===== src/rtl/lsu_pkg.sv =====
// Shared definitions for the load/store unit: RV32I funct3 width codes and
// the LSU control state encoding.
package lsu_pkg;

    localparam logic [2:0] F3_LB  = 3'b000;
    localparam logic [2:0] F3_LH  = 3'b001;
    localparam logic [2:0] F3_LW  = 3'b010;
    localparam logic [2:0] F3_LBU = 3'b100;
    localparam logic [2:0] F3_LHU = 3'b101;
    localparam logic [2:0] F3_SB  = 3'b000;
    localparam logic [2:0] F3_SH  = 3'b001;
    localparam logic [2:0] F3_SW  = 3'b010;

    typedef enum logic [1:0] {
        ST_IDLE = 2'd0,
        ST_REQ  = 2'd1,
        ST_WAIT = 2'd2,
        ST_RESP = 2'd3
    } lsu_state_e;

endpackage


===== src/rtl/lsu_align.sv =====
// Combinational datapath for the LSU: store strobes and lane replication,
// load lane extraction with sign/zero extension, and access legality.
module lsu_align
    import lsu_pkg::*;
#(
    parameter int DATA_WIDTH = 32
) (
    input  logic                  we,
    input  logic [2:0]            funct3,
    input  logic [1:0]            addr_lo,
    input  logic [DATA_WIDTH-1:0] wdata,
    input  logic [DATA_WIDTH-1:0] rdata,
    output logic [3:0]            wstrb,
    output logic [DATA_WIDTH-1:0] wdata_rep,
    output logic [DATA_WIDTH-1:0] rdata_ext,
    output logic                  err
);

    logic [7:0]  byte_lane;
    logic [15:0] half_lane;

    assign byte_lane = rdata[{addr_lo, 3'b000} +: 8];
    assign half_lane = rdata[{addr_lo[1], 4'b0000} +: 16];

    always_comb begin
        err       = 1'b0;
        wstrb     = 4'b0000;
        wdata_rep = wdata;
        rdata_ext = '0;

        // Stores share the low funct3 codes with loads; funct3[2] is load-only.
        case (funct3)
            F3_LB:   err = 1'b0;
            F3_LH:   err = addr_lo[0];
            F3_LW:   err = |addr_lo;
            F3_LBU:  err = we;
            F3_LHU:  err = we | addr_lo[0];
            default: err = 1'b1;
        endcase

        if (we) begin
            case (funct3[1:0])
                2'b00: begin
                    wstrb     = 4'b0001 << addr_lo;
                    wdata_rep = {4{wdata[7:0]}};
                end
                2'b01: begin
                    wstrb     = 4'b0011 << {addr_lo[1], 1'b0};
                    wdata_rep = {2{wdata[15:0]}};
                end
                default: begin
                    wstrb     = 4'b1111;
                    wdata_rep = wdata;
                end
            endcase
        end

        case (funct3)
            F3_LB:   rdata_ext = {{(DATA_WIDTH-8){byte_lane[7]}}, byte_lane};
            F3_LH:   rdata_ext = {{(DATA_WIDTH-16){half_lane[15]}}, half_lane};
            F3_LW:   rdata_ext = rdata;
            F3_LBU:  rdata_ext = {{(DATA_WIDTH-8){1'b0}}, byte_lane};
            F3_LHU:  rdata_ext = {{(DATA_WIDTH-16){1'b0}}, half_lane};
            default: rdata_ext = '0;
        endcase
    end

endmodule


===== src/rtl/load_store_unit.sv =====
// RV32I load/store unit: accepts one core access at a time, issues a single
// word-aligned memory request and returns an extended result or an error.
module load_store_unit
    import lsu_pkg::*;
#(
    parameter int ADDR_WIDTH = 32,
    parameter int DATA_WIDTH = 32
) (
    input  logic                  clk,
    input  logic                  rst_n,
    input  logic                  req_valid,
    output logic                  req_ready,
    input  logic                  req_we,
    input  logic [2:0]            req_funct3,
    input  logic [ADDR_WIDTH-1:0] req_addr,
    input  logic [DATA_WIDTH-1:0] req_wdata,
    output logic                  resp_valid,
    output logic [DATA_WIDTH-1:0] resp_rdata,
    output logic                  resp_err,
    output logic                  mem_req,
    input  logic                  mem_gnt,
    output logic                  mem_we,
    output logic [ADDR_WIDTH-1:0] mem_addr,
    output logic [3:0]            mem_wstrb,
    output logic [DATA_WIDTH-1:0] mem_wdata,
    input  logic                  mem_rvalid,
    input  logic [DATA_WIDTH-1:0] mem_rdata
);

    lsu_state_e            state_q, state_d;
    logic                  we_q, we_d;
    logic [2:0]            funct3_q, funct3_d;
    logic [ADDR_WIDTH-1:0] addr_q, addr_d;
    logic [DATA_WIDTH-1:0] wdata_q, wdata_d;
    logic [DATA_WIDTH-1:0] rdata_q, rdata_d;
    logic                  err_q, err_d;

    logic                  idle;
    logic                  al_we;
    logic [2:0]            al_funct3;
    logic [1:0]            al_addr_lo;
    logic [DATA_WIDTH-1:0] al_wdata;
    logic [3:0]            al_wstrb;
    logic [DATA_WIDTH-1:0] al_wdata_rep;
    logic [DATA_WIDTH-1:0] al_rdata_ext;
    logic                  al_err;

    // In IDLE the aligner judges the incoming request; afterwards the latched one.
    assign idle       = (state_q == ST_IDLE);
    assign al_we      = idle ? req_we          : we_q;
    assign al_funct3  = idle ? req_funct3      : funct3_q;
    assign al_addr_lo = idle ? req_addr[1:0]   : addr_q[1:0];
    assign al_wdata   = idle ? req_wdata       : wdata_q;

    lsu_align #(
        .DATA_WIDTH (DATA_WIDTH)
    ) u_align (
        .we        (al_we),
        .funct3    (al_funct3),
        .addr_lo   (al_addr_lo),
        .wdata     (al_wdata),
        .rdata     (mem_rdata),
        .wstrb     (al_wstrb),
        .wdata_rep (al_wdata_rep),
        .rdata_ext (al_rdata_ext),
        .err       (al_err)
    );

    assign mem_req    = (state_q == ST_REQ);
    assign mem_we     = mem_req & we_q;
    assign mem_addr   = mem_req ? {addr_q[ADDR_WIDTH-1:2], 2'b00} : '0;
    assign mem_wstrb  = mem_req ? al_wstrb : 4'b0000;
    assign mem_wdata  = mem_req ? al_wdata_rep : '0;
    assign resp_valid = (state_q == ST_RESP);
    assign resp_err   = resp_valid & err_q;
    assign resp_rdata = rdata_q;
    assign req_ready  = idle;

    always_comb begin
        state_d  = state_q;
        we_d     = we_q;
        funct3_d = funct3_q;
        addr_d   = addr_q;
        wdata_d  = wdata_q;
        rdata_d  = rdata_q;
        err_d    = err_q;

        case (state_q)
            ST_IDLE: begin
                if (req_valid) begin
                    we_d     = req_we;
                    funct3_d = req_funct3;
                    addr_d   = req_addr;
                    wdata_d  = req_wdata;
                    err_d    = al_err;
                    if (al_err) begin
                        rdata_d = '0;
                        state_d = ST_RESP;
                    end else begin
                        state_d = ST_REQ;
                    end
                end
            end
            ST_REQ: begin
                if (mem_gnt) begin
                    if (we_q) begin
                        rdata_d = '0;
                        state_d = ST_RESP;
                    end else begin
                        state_d = ST_WAIT;
                    end
                end
            end
            ST_WAIT: begin
                if (mem_rvalid) begin
                    rdata_d = al_rdata_ext;
                    state_d = ST_RESP;
                end
            end
            default: state_d = ST_IDLE;
        endcase
    end

    always_ff @(posedge clk or negedge rst_n) begin
        if (!rst_n) begin
            state_q  <= ST_IDLE;
            we_q     <= 1'b0;
            funct3_q <= 3'b000;
            addr_q   <= '0;
            wdata_q  <= '0;
            rdata_q  <= '0;
            err_q    <= 1'b0;
        end else begin
            state_q  <= state_d;
            we_q     <= we_d;
            funct3_q <= funct3_d;
            addr_q   <= addr_d;
            wdata_q  <= wdata_d;
            rdata_q  <= rdata_d;
            err_q    <= err_d;
        end
    end

endmodule


===== config.mk =====
export PLATFORM = asap7
export DESIGN_NAME = load_store_unit
export DESIGN_NICKNAME = d
export VERILOG_FILES = /design/src/rtl/lsu_pkg.sv /design/src/rtl/lsu_align.sv /design/src/rtl/load_store_unit.sv
export SDC_FILE = /design/constraint.sdc
export NUM_CORES = 1
export LEC_CHECK = 0
export BUFFER_PORTS_ARGS = -buffer_cell BUFx4_ASAP7_75t_R
export CAP_MARGIN = 20
export CORE_MARGIN = 1
export CORE_UTILIZATION = 53
export CORNER = TC
export DETAILED_ROUTE_END_ITERATION = 16
export PLACE_DENSITY_LB_ADDON = 0.2
export REMOVE_ABC_BUFFERS = 1
export SYNTH_ARGS = -nofsm -noshare
export SYNTH_HDL_FRONTEND = slang
export SYNTH_SLANG_ARGS = --single-unit

===== constraint.sdc =====
# times in ps, capacitances in fF
create_clock -name clk -period 470 [get_ports clk]
set_clock_uncertainty 10 [all_clocks]
set_input_delay 47 -clock clk [delete_from_list [all_inputs] [get_ports clk]]
set_output_delay 47 -clock clk [all_outputs]
set_load 10 [all_outputs]

==> results by stage, run 1 <==
STA:
- The final max-slew violation count is 0.
- The actual transition at the worst max-transition pin is 259 ps.
- The worst-case hold slack is 6.51 ps.
- For this run, the top clock speed supported by timing is 2180 MHz.
- The number of failing hold endpoints at the final stage is 0.
- The sum of negative setup slack is 0 ps.
- The time the final worst path needs with I/O delays and setup is 459 ps.
- The final critical-path setup slack is 11.3 ps.
- Setup violations remaining at the end of the flow were counted as 0.
- The normalized max-slew margin is 18.9%.
- The portion of the clock cycle consumed by the worst path in the final layout is 97.6%.
- Setup repair after global routing left no endpoint under its margin.

Drt:
- Dividing the detail-routed wire length by the instance count gives 2.04 um.
- In this run, the number of DRC markers left after iteration 0 of detailed routing was 304.
- The number of vias in the routed layout is 7607.
- The number of iterations in the first detailed-routing pass is 4.
- The count of antenna-violating nets left after detailed routing is 0.
- The mean number of vias per cell is 7.02.
- The routed wire length is 2210 um.
- In the routed design, unresolved DRC markers number 0.

Floorplanning:
- In this run the count of I/O pins placed on the die edge is 210.
- The starting density of the core is 53.7%.
- The core region is 162 um2.
- The width of the die is 14.8 um.
- The floorplan has 47 rows.
- The die outline area is 219 um2.
- From bottom edge to top edge, the die measures 14.8 um.

Setup path:
- The worst setup path is launched from a flop.
- In this run the worst path has a maximum fanout of 29.
- The critical path's most frequent cell is NAND2x2.
- The maximum single-stage delay on the critical path is 74 ps.
- Data on the critical path arrives at its endpoint at 402 ps.
- The path depth of the worst reg2reg path is 8.
- The startpoint of the worst-slack reg-to-reg timing path is state_q[0].
- Walking the worst path, the cells encountered are NAND2x2 -> BUFx5 -> OR3x1 -> NAND2x2 -> AO32x1 -> NAND2x1 -> AOI21x1 -> BUFx4.
- The most critical setup path has its startpoint at state_q[1].
- The data required time of the critical path is 413 ps.
- In this run the critical register-to-register path is captured at resp_rdata[24].
- The critical path's top delay family is simple AND/OR/NAND/NOR gates.
- The type of the worst setup path is reg2out.
- The worst setup slack for register-to-register paths is 81 ps.
- The critical path contains buffers and inverters numbering 2 combined.
- On the critical path, the stage with the largest delay is an instance of DFFASRHQNx1.
- Following the worst setup path forward leads to its endpoint at mem_wdata[12].
- The worst setup path is captured at an output port.
- The total number of cells along the worst setup path is 8.

Yosys:
- For this run, the number of Yosys warnings is 1.
- The number of storage elements in the synthesis netlist is 103.
- The synthesized netlist occupies a cell area of 86.8 um2.
- Of the synthesized area, sequential elements account for 45.0%.
- In this run, distinct cell masters in the synthesized netlist total 32.
- The gate count after technology mapping is 629.
- The synthesized area divided by synthesized cell count is 0.138 um2.
- In the synthesized netlist the dominant register cell turns out to be DFFASRHQNx1.
- For this run, asynchronously set or reset flops after synthesis account for 100%.

CTS:
- No sink is reached through more buffers than the 2 on the longest clock path.
- The cell chosen for the clock root is BUFx4.
- The H-tree was split into 3 levels.
- The number of sinks on the clock net is 103.
- The number of buffers created by CTS is 9.
- The clock latency of the later-clocked register in the worst-skew pair is 67 ps.
- The CTS clock-pin slew for the worst setup and hold paths is 31 ps.
- The CTS tree is built.

Layout:
- Fill cells in the final layout number 835.
- The synthesis-to-layout area growth is 37.9%.
- Once layout is complete, the utilization of the core stands at 74.0%.
- At the end of the flow, the number of nets in the layout was 1089.
- The post-route netlist has 38.2% of its cells at a drive strength greater than 1.
- The top cell types in the final layout, fill and taps aside, are BUFx4, AO21x1, NOR2x1.
- Leaving out fill and tap cells, the most frequent cell in the layout is BUFx4.
- The number of antenna diodes in the final layout is 0.

Global routing:
- Global routing finished with a remaining overflow of 0.
- The number of global-route vias before repair is 7182.
- The maximum number of pins on one net before global-route repair is 89.
- Global routing consumed, over all layers together, 12.4% of the routing resources.
- The wire length of the first global-routing pass is 3460 um.

Outcome:
- The run finished with clean final reports.

Place:
- The congestion estimate from routability-driven global placement came to 0.584.
- Prior to clock tree synthesis, the placed netlist has a worst setup slack of 71.2 ps.
- The total of buffers placed on input and output ports is 207.
- The wire-length estimate of the detail-placed layout is 1620 um.

Pwr:
- The leakage dissipation is 93.2 nW.
- VDD sags by at most 4750 uV.
- The power density over cell area is 15700 nW/um2.
- Overall power consumption after layout is estimated at 1.88 mW.

Run:
- The max-cap violation count is 0.

Worst hold path:
- The worst hold-check path type is in2async.
## layer usage
layer	vias to the layer above	track usage (%)	wire length (um)
M7	-	0	0
M6	0	0	0
M5	0	4.67	135
M4	142	4.63	316
M3	694	24.8	1050
M2	3996	26.8	701
M1	2775	-	-
## cell usage after synthesis, types with 12 or more instances
library cell / instances / share of area (%)
BUFx2: 41 / 3.4
INVx1: 47 / 2.4
DFFASRHQNx1: 103 / 45
NAND2x1: 31 / 3.1
AO22x1: 12 / 1.8
OR2x2: 24 / 2.4
AO21x1: 116 / 12
AOI21x1: 20 / 2.7
NOR2x1: 113 / 11
AND3x1: 20 / 2.0
AO32x1: 20 / 2.7
## sequential cells by signal, indices dropped and copies added, names as in the netlist
register and cells:
wdata_q 32, funct3_q 3, resp_rdata 32, addr_q 32, err_q 1, state_q 2
we_q 1
## worst min-delay path by stage
stage	endpoint	cells past startpoint	start
detailed placement	resp_rdata[21]	2	resp_rdata[21]
CTS	wdata_q[18]	1	rst_n
floorplan	addr_q[0]	0	rst_n
global route	addr_q[24]	3	req_addr[24]
global placement	resp_rdata[21]	2	resp_rdata[21]
finish	wdata_q[18]	2	rst_n
## cell families (layout without fill, tap and decap cells)
logic type / Yosys count / after routing / share of synthesized area (%)
buffers and inverters: 94 / 351 / 6.67
AND/OR/NAND/NOR: 214 / 214 / 22.0
other: 2 / 105 / 0.101
flip-flops: 103 / 103 / 45.0
AO/OA/AOI/OAI: 216 / 216 / 26.2
## worst register-to-register path, delay by kind of cell (launching register included)
kind                   cells  stage delay (ps)
flip-flops                 1               72
buffers and inverters      2               78
AND/OR/NAND/NOR            3              106
AO/OA/AOI/OAI              3              118
## cell type report
cell class | count | area, um2 | share of cell area (%)
clock buffers | 11 | 1.27 | 1.06
repair buffers | 287 | 27.4 | 22.9
inverters | 48 | 2.14 | 1.79
clock inverters | 5 | 0.496 | 0.414
flip-flops and latches | 103 | 39.0 | 32.6
well taps | 94 | 2.74 | 2.29
tie cells | 105 | 4.59 | 3.84
multi-input cells | 430 | 42.0 | 35.1
## power breakdown
group | total (mW) | switching [mW] | internal (mW)
clock | 0.145 | 0.0902 | 0.0553
sequential | 0.497 | 0.0927 | 0.404
combinational | 1.23 | 0.739 | 0.495
total | 1.88 | 0.922 | 0.955
## metrics by stage
stage	std cells	cell area [um2]
after floorplan	686	87.6
after global placement	1001	113
after detailed placement	1001	113
after CTS	1082	120
after global routing	1083	120
final	1083	120
## repair_timing
| action | in CTS | in global routing |
|---|---|---|
| hold endpoints to repair | 65 | 2 |
| gates resized for setup | 2 | 4 |
| setup endpoints to repair | 16 | 16 |
| hold buffers | 65 | 1 |
| pin swaps | 0 | 1 |
| setup buffers | 0 | 0 |
Power figures use the tool's default switching activity.
==> run 2, diff against run 1 <==
CTS_CLUSTER_SIZE = 30   (was unset)
HOLD_SLACK_MARGIN = 12.0   (was unset)
==> results by stage, run 2 (same netlist as run 1, synthesis figures left out) <==
Layout:
- The flip-flop and latch area was 39.0 um2 (unchanged).
- The final instance area is 125 um2 (+4.3%).
- The synthesis-to-layout area growth is 43.9%.
- The multi-input logic area is 42.0 um2 (unchanged).
- The number of filler instances in the final layout is 759 (-9.1%).
- Leaving out fill and tap cells, the most frequent cell in the layout is BUFx4.
- The count of nets after finishing is 1159 (+6.4%).
- The share of layout cells above drive strength 1 is 42.3% (+4.1 points).
- The antenna diode instance count is 0 (unchanged).
- The post-route core utilization was 77.2% (+3.2 points).
- The library cells used most frequently in the layout, excluding fill and tap cells, are BUFx4, BUFx2, AO21x1.

Setup path:
- The kind of launch point of the worst setup path is a flop.
- The highest-delay cell along the critical path is DFFASRHQNx1.
- Among cell families on the critical path, the largest total delay comes from simple AND/OR/NAND/NOR gates.
- The critical path's most frequent cell is NAND2x2.
- The data required time of the critical path is 413 ps (about the same).
- The signal arrival time at the worst endpoint is 401 ps (about the same).
- By startpoint and endpoint, the worst setup path is classified as reg2out.
- The buffer and inverter count on the worst path is 2 (unchanged).
- Traced cell by cell, the critical path runs through NAND2x2 -> INVx4 -> OR3x1 -> NAND2x2 -> AO32x1 -> NAND2x1 -> AOI21x1 -> BUFx4.
- The maximum single-stage delay on the critical path was 74 ps (about the same).
- The maximum fanout along the worst path is 25 (-14%).
- The worst setup path is captured at an output port.

CTS:
- The CTS clock-pin slew for the worst setup and hold paths is 32 ps (+2 ps).
- The number of sinks on the clock net was 103 (unchanged).
- TritonCTS built the clock tree.
- The number of post-CTS setup repair buffers came to 0 (unchanged).
- In this run the clock root is driven by a BUFx4.
- The number of buffers created by CTS came to 9 (unchanged).
- The maximum buffer depth of the clock tree is 2 (unchanged).
- The H-tree depth was 3 (unchanged).
- The clock latency of the later-clocked register in the worst-skew pair is 68 ps (about the same).

Drt:
- The number of design-rule violations left by the first detailed-router iteration is 273 (-10%).
- The total M3 wirelength after detailed routing was 1160 um (+9.9%).
- The remaining design rule violation count was 0 (unchanged).
- The number of iterations in the first detailed-routing pass is 4 (unchanged).
- The count of antenna-violating nets left after detailed routing is 0 (unchanged).
- The mean number of vias per cell is 6.99 (-0.43%).
- The sum of M4 wire segment lengths after detailed routing is 337 um (+6.6%).
- The routed wire length was 2330 um (+5.7%).
- The sum of routed wire segments on M2 is 713 um (+1.7%).
- The number of vias in the routed layout is 8064 (+6.0%).
- The routed wire length per instance came to 2.02 um (-0.75%).

STA:
- The normalized max-slew margin was 20.8% (+1.9 points).
- The highest clock rate is 2180 MHz (+0.13%).
- The sum of negative setup slack is 0 ps (unchanged).
- Setup repair after global routing left no endpoint under its margin.
- The final critical-path setup slack is 11.9 ps (+0.586 ps).
- The worst-case hold slack came to 7.53 ps (+1.02 ps).
- The total setup violations reported at the end of the flow was 0 (unchanged).
- The portion of the clock cycle consumed by the worst path in the final layout was 97.5% (-0.12 points).
- The final max-slew violation count is 0 (unchanged).
- The number of failing hold endpoints at the final stage is 0 (unchanged).
- The time the final worst path needs with I/O delays and setup is 458 ps (-0.586 ps).
- The actual transition at the worst max-transition pin was 253 ps (-6.14 ps).

Floorplanning:
- The number of top-level pins is 210 (unchanged).
- The row count is 47 (unchanged).
- The standard cell core area came to 162 um2 (unchanged).
- The width of the die is 14.8 um (unchanged).
- The die height is 14.8 um (unchanged).
- The starting density of the core is 53.7% (unchanged).
- The die outline area came to 219 um2 (unchanged).

Pwr:
- The leakage dissipation was 98.0 nW (+5.2%).
- The power density over cell area was 15200 nW/um2 (-3.2%).
- The largest vdd supply drop came to 4840 uV (+1.9%).

Worst hold path:
- In this run the worst hold path is classified as in2async.

Place:
- The total of buffers placed on input and output ports is 207 (unchanged).
- The minimum setup slack after placement was 71.2 ps (unchanged).
- The weighted congestion reported at the end of routability-driven placement is 0.584 (unchanged).
- The detailed-placement wirelength estimate came to 1620 um (unchanged).
- The placed cell area is 113 um2 (unchanged).

Outcome:
- The flow ran to the end, and the final reports show no timing, DRC or antenna violations.

Run:
- The max-cap violation count was 0 (unchanged).

Global routing:
- The total congestion overflow after global routing is 0 (unchanged).
- The number of global-route vias before repair is 7498 (+4.4%).
- The wire length of the first global-routing pass is 3650 um (+5.5%).
- The maximum number of pins on one net before global-route repair is 89 (unchanged).
- The global-route usage over all layers is 13.1% (+0.68 points).
-- run 2: cell count changes in the layout (fill, tap and decap cells not counted) --
cell / change
BUFx5: -1
BUFx2: +70
BUFx8: +1
-- run 2: final cells by class --
type                            count  share of cell area (%)
Clock buffer                       11                    1.02
Inverter                           48                    1.72
Timing Repair Buffer              357                    26.1
Tap cell                           94                    2.19
Multi-Input combinational cell    430                    33.6
Clock inverter                      5                   0.397
Tie cell                          105                    3.68
Sequential cell                   103                    31.3
-- run 2: layer usage --
metal	part of all wire, %	vias to the layer above	track usage, %
M5	5.3	0	4.36
M1	-	2915	-
M6	0	0	0
M3	50	768	27.3
M7	0	-	0
M4	14	142	4.85
M2	31	4239	27.5
-- run 2: worst paths after layout --
path	startpoint	endpoint	slack [ps]	cells after the start
setup / recovery	state_q[1]	mem_wdata[28]	12	8
hold / removal	rst_n	wdata_q[18]	8	2
setup reg to reg	state_q[1]	resp_rdata[25]	81	8
hold reg to reg	resp_rdata[21]	resp_rdata[21]	57	2
max in group asynchronous	rst_n	wdata_q[15]	304	3
min in group clk	mem_rdata[5]	resp_rdata[5]	15	3
-- run 2: where the power goes --
group | internal, mW | switching (mW)
combinational | 0.503 | 0.748
sequential | 0.404 | 0.0942
clock | 0.0553 | 0.0913
-- run 2: what timing repair did --
| item | CTS | global route |
|---|---|---|
| resized for setup | 2 | 6 |
| pin swaps | 0 | 1 |
| hold buffers | 132 | 4 |
| hold endpoints to repair | 78 | 4 |
| setup endpoints to repair | 16 | 17 |
-- run 2: worst reg2reg max path, stage delays in order, from the launching register on --
cell         delay (ps)
DFFASRHQNx1          74
NAND2x2              26
INVx4                27
OR3x1                50
NAND2x2              40
AO221x1              47
OAI21x1              10
BUFx3                35
AO32x2               63
-- run 2: metrics by stage --
| stage | total power, mW | std cells |
|---|---|---|
| after floorplan | 1.47 | 686 |
| after global placement | 1.70 | 1001 |
| after detailed placement | 1.72 | 1001 |
| after CTS | 1.88 | 1149 |
| after global routing | 1.95 | 1153 |
| final | 1.90 | 1153 |
==> run 3, diff against run 2 <==
ABC_AREA = 1   (was unset)
CORE_MARGIN = 3   (was 1)
CORE_UTILIZATION = 55   (was 53)
==> results by stage, run 3 <==
Outcome:
- The run finished with clean final reports.

Yosys:
- The gate count after technology mapping is 902 (+43%).
- The number of unique standard cell types used by synthesis is 27 (-16%).
- The sequential element share of the synthesized area came to 35.7% (-9.3 points).
- Yosys instantiated no cell more often than INVx1.
- The synthesized area divided by synthesized cell count is 0.121 um2 (-12%).
- The portion of synthesized cell area occupied by the leading cell type is 35.7% (-9.3 points).
- The biggest area consumer among synthesized cells is DFFASRHQNx1.
- The share of synthesized flip-flops with an asynchronous set or reset is 100% (unchanged).
- In the post-synthesis netlist, the biggest area contributors are DFFASRHQNx1, OAI21x1, AO21x1.
- The number of storage elements in the synthesis netlist came to 103 (unchanged).
- The count of synthesis-stage warnings from yosys is 1 (unchanged).
- The synthesized area was 109 um2 (+26%).
- The commonest cells after synthesis are INVx1, OAI21x1, AO21x1.
- For this run, the leading register cell type out of synthesis is DFFASRHQNx1.

Setup path:
- The element type at the critical path end is an output port.
- The worst setup path is launched from a flop.
- The maximum fanout along the worst path was 9 (-64%).
- The signal arrival time at the worst endpoint is 403 ps (+2 ps).
- The data required time of the critical path came to 413 ps (about the same).
- The type of the worst setup path is reg2out.

Pwr:
- The final total power is 2.26 mW (+19%).
- The sequential cell fraction of total power is 19.8% (-6.5 points).
- The proportion of power drawn by the clock network is 6.9% (-0.8 points).
- The net switching power was 1.24 mW (+33%).
- The power density over cell area came to 15400 nW/um2 (+1.5%).
- The internal power of the cells is 1.02 mW (+6.0%).
- The leakage dissipation came to 120 nW (+22%).
- The combinational cell fraction of total power is 73.3% (+7.3 points).
- The largest vdd supply drop was 6300 uV (+30%).
- The fraction of power spent switching nets came to 54.8% (+5.6 points).

STA:
- The total setup violations reported at the end of the flow was 0 (unchanged).
- The normalized max-slew margin is 33.8% (+13 points).
- The portion of the clock cycle consumed by the worst path in the final layout came to 97.9% (+0.48 points).
- The actual transition at the worst max-transition pin was 212 ps (-41.6 ps).
- The final max-slew violation count came to 0 (unchanged).
- The sum of negative setup slack is 0 ps (unchanged).
- The time the final worst path needs with I/O delays and setup is 460 ps (+2.25 ps).
- Setup repair after global routing could not meet its margin everywhere.
- The worst-case hold slack was 14.0 ps (+6.44 ps).
- The highest clock rate is 2170 MHz (-0.49%).
- The number of failing hold endpoints at the final stage is 0 (unchanged).

Layout:
- The final instance area is 147 um2 (+17%).
- Leaving out fill and tap cells, the most frequent cell in the layout is BUFx4.
- The count of nets after finishing came to 1395 (+20%).
- The number of standard cells in the final layout excluding fillers was 1397 (+21%).
- The antenna diode instance count is 0 (unchanged).
- The share of layout cells above drive strength 1 came to 32.7% (-9.6 points).
- The area growth from synthesis to layout is 34.0%.
- In the layout the commonest cells are BUFx4, INVx1, OAI21x1.

Drt:
- The total M3 wirelength after detailed routing came to 1420 um (+23%).
- The routed wire length per instance is 2.20 um (+8.9%).
- The count of antenna-violating nets left after detailed routing is 0 (unchanged).
- The number of vias in the routed layout is 9333 (+16%).
- The number of design-rule violations left by the first detailed-router iteration came to 212 (-22%).
- The sum of routed wire segments on M2 was 978 um (+37%).
- The remaining design rule violation count came to 0 (unchanged).
- The routed wire length is 3080 um (+32%).
- The number of iterations in the first detailed-routing pass is 4 (unchanged).
- The mean number of vias per cell is 6.68 (-4.5%).
- The sum of M4 wire segment lengths after detailed routing is 487 um (+45%).

Global routing:
- The maximum number of pins on one net before global-route repair is 67 (-25%).
- The number of global-route vias before repair is 8436 (+13%).
- The global-route usage over all layers came to 8.72% (-4.4 points).
- The wire length of the first global-routing pass is 4540 um (+24%).
- The total congestion overflow after global routing was 0 (unchanged).

Place:
- The weighted congestion reported at the end of routability-driven placement is 0.590 (+1.0%).
- The detailed-placement wirelength estimate was 2280 um (+41%).
- The placed cell area is 135 um2 (+19%).
- The total of buffers placed on input and output ports is 207 (unchanged).
- The total placed cells including tap cells is 1270 (+27%).

Floorplanning:
- The row count came to 51 (+8.5%).
- The die outline area is 404 um2 (+85%).
- The standard cell core area came to 193 um2 (+20%).
- The width of the die is 20.1 um (+36%).
- The number of top-level pins is 210 (unchanged).
- The starting density of the core is 56.6% (+2.9 points).
- The die height is 20.1 um (+36%).

CTS:
- The CTS tree is built.
- The H-tree depth is 3 (unchanged).
- The CTS clock-pin slew for the worst setup and hold paths came to 36 ps (+4 ps).
- The number of buffers created by CTS is 9 (unchanged).
- The cell chosen for the clock root is BUFx4.
- The number of sinks on the clock net was 103 (unchanged).
- The maximum buffer depth of the clock tree is 2 (unchanged).
- The clock latency of the later-clocked register in the worst-skew pair was 69 ps (about the same).

Run:
- The max-cap violation count is 0 (unchanged).

Worst hold path:
- The tightest min-delay check is of the in2reg type.
## run 3: what timing repair did
action | CTS | global route
endpoints found under the hold margin | 141 | 8
gates resized for setup | 10 | 23
cloned | 0 | 4
setup endpoints to repair | 26 | 26
pin swaps | 3 | 6
setup buffers | 3 | 17
hold buffers | 79 | 8
## run 3: routing by layer
metal / part of all wire (%) / global-route usage, %
M2: 32 / 17.4
M3: 46 / 16.4
M4: 16 / 5.52
M5: 6.2 / 3.52
M6: 0 / 0
M7: 0 / 0
## run 3: logic make-up (layout without fill, tap and decap cells)
family                 Yosys count  count (layout)  share of synthesized area [%]
AOI/OAI and AO/OA              302             302                           28.9
DFF                            103             103                           35.7
and+or+nand+nor                262             263                           23.6
buffers and inverters          233             522                           11.7
other                            2             105                         0.0800
## run 3: cell type report
cell class	instances	area, um2
Fill cell	1023	46.8
Sequential cell	103	39.0
Multi-Input combinational cell	565	57.7
Inverter	169	7.52
Tie cell	105	4.59
Tap cell	102	2.97
Clock buffer	11	1.33
Clock inverter	5	1.15
Timing Repair Buffer	337	32.2
## run 3: path summary, 6_finish.rpt
path / startpoint / to / slack [ps] / cells past startpoint
worst max-delay path: state_q[1] / mem_wstrb[2] / 10 / 9
worst min-delay path: mem_rdata[29] / resp_rdata[29] / 14 / 5
worst max register to register: state_q[1] / resp_rdata[6] / 18 / 11
worst min register to register: resp_rdata[6] / resp_rdata[6] / 45 / 1
max in group asynchronous: rst_n / addr_q[27] / 337 / 4
min in group asynchronous: rst_n / resp_rdata[4] / 15 / 3
## run 3: stage by stage
stage	utilization [%]	setup WS (ps)
after global routing	75.8	-5.00
after floorplan	-	-303
final	75.8	9.65
after global placement	69.7	33.8
after detailed placement	69.7	33.1
after CTS	74.3	0.0301
## run 3: power by group through the flow
stage	sequential (mW)	combinational, mW	clock, mW
finish	0.446	1.66	0.156
global route	0.451	1.72	0.166
CTS	0.445	1.59	0.159
detailed placement	0.453	1.56	0
global placement	0.451	1.56	0
floorplan	0.478	1.22	0
## run 3: critical path, cell delays in order, from the launching register on
cell and delay (ps):
DFFASRHQNx1 85, BUFx10 39, BUFx3 22, NAND3x2 14, NAND2x2 25, BUFx3 31
NOR3x2 26, INVx1 15, OA211x2 37, BUFx4 37
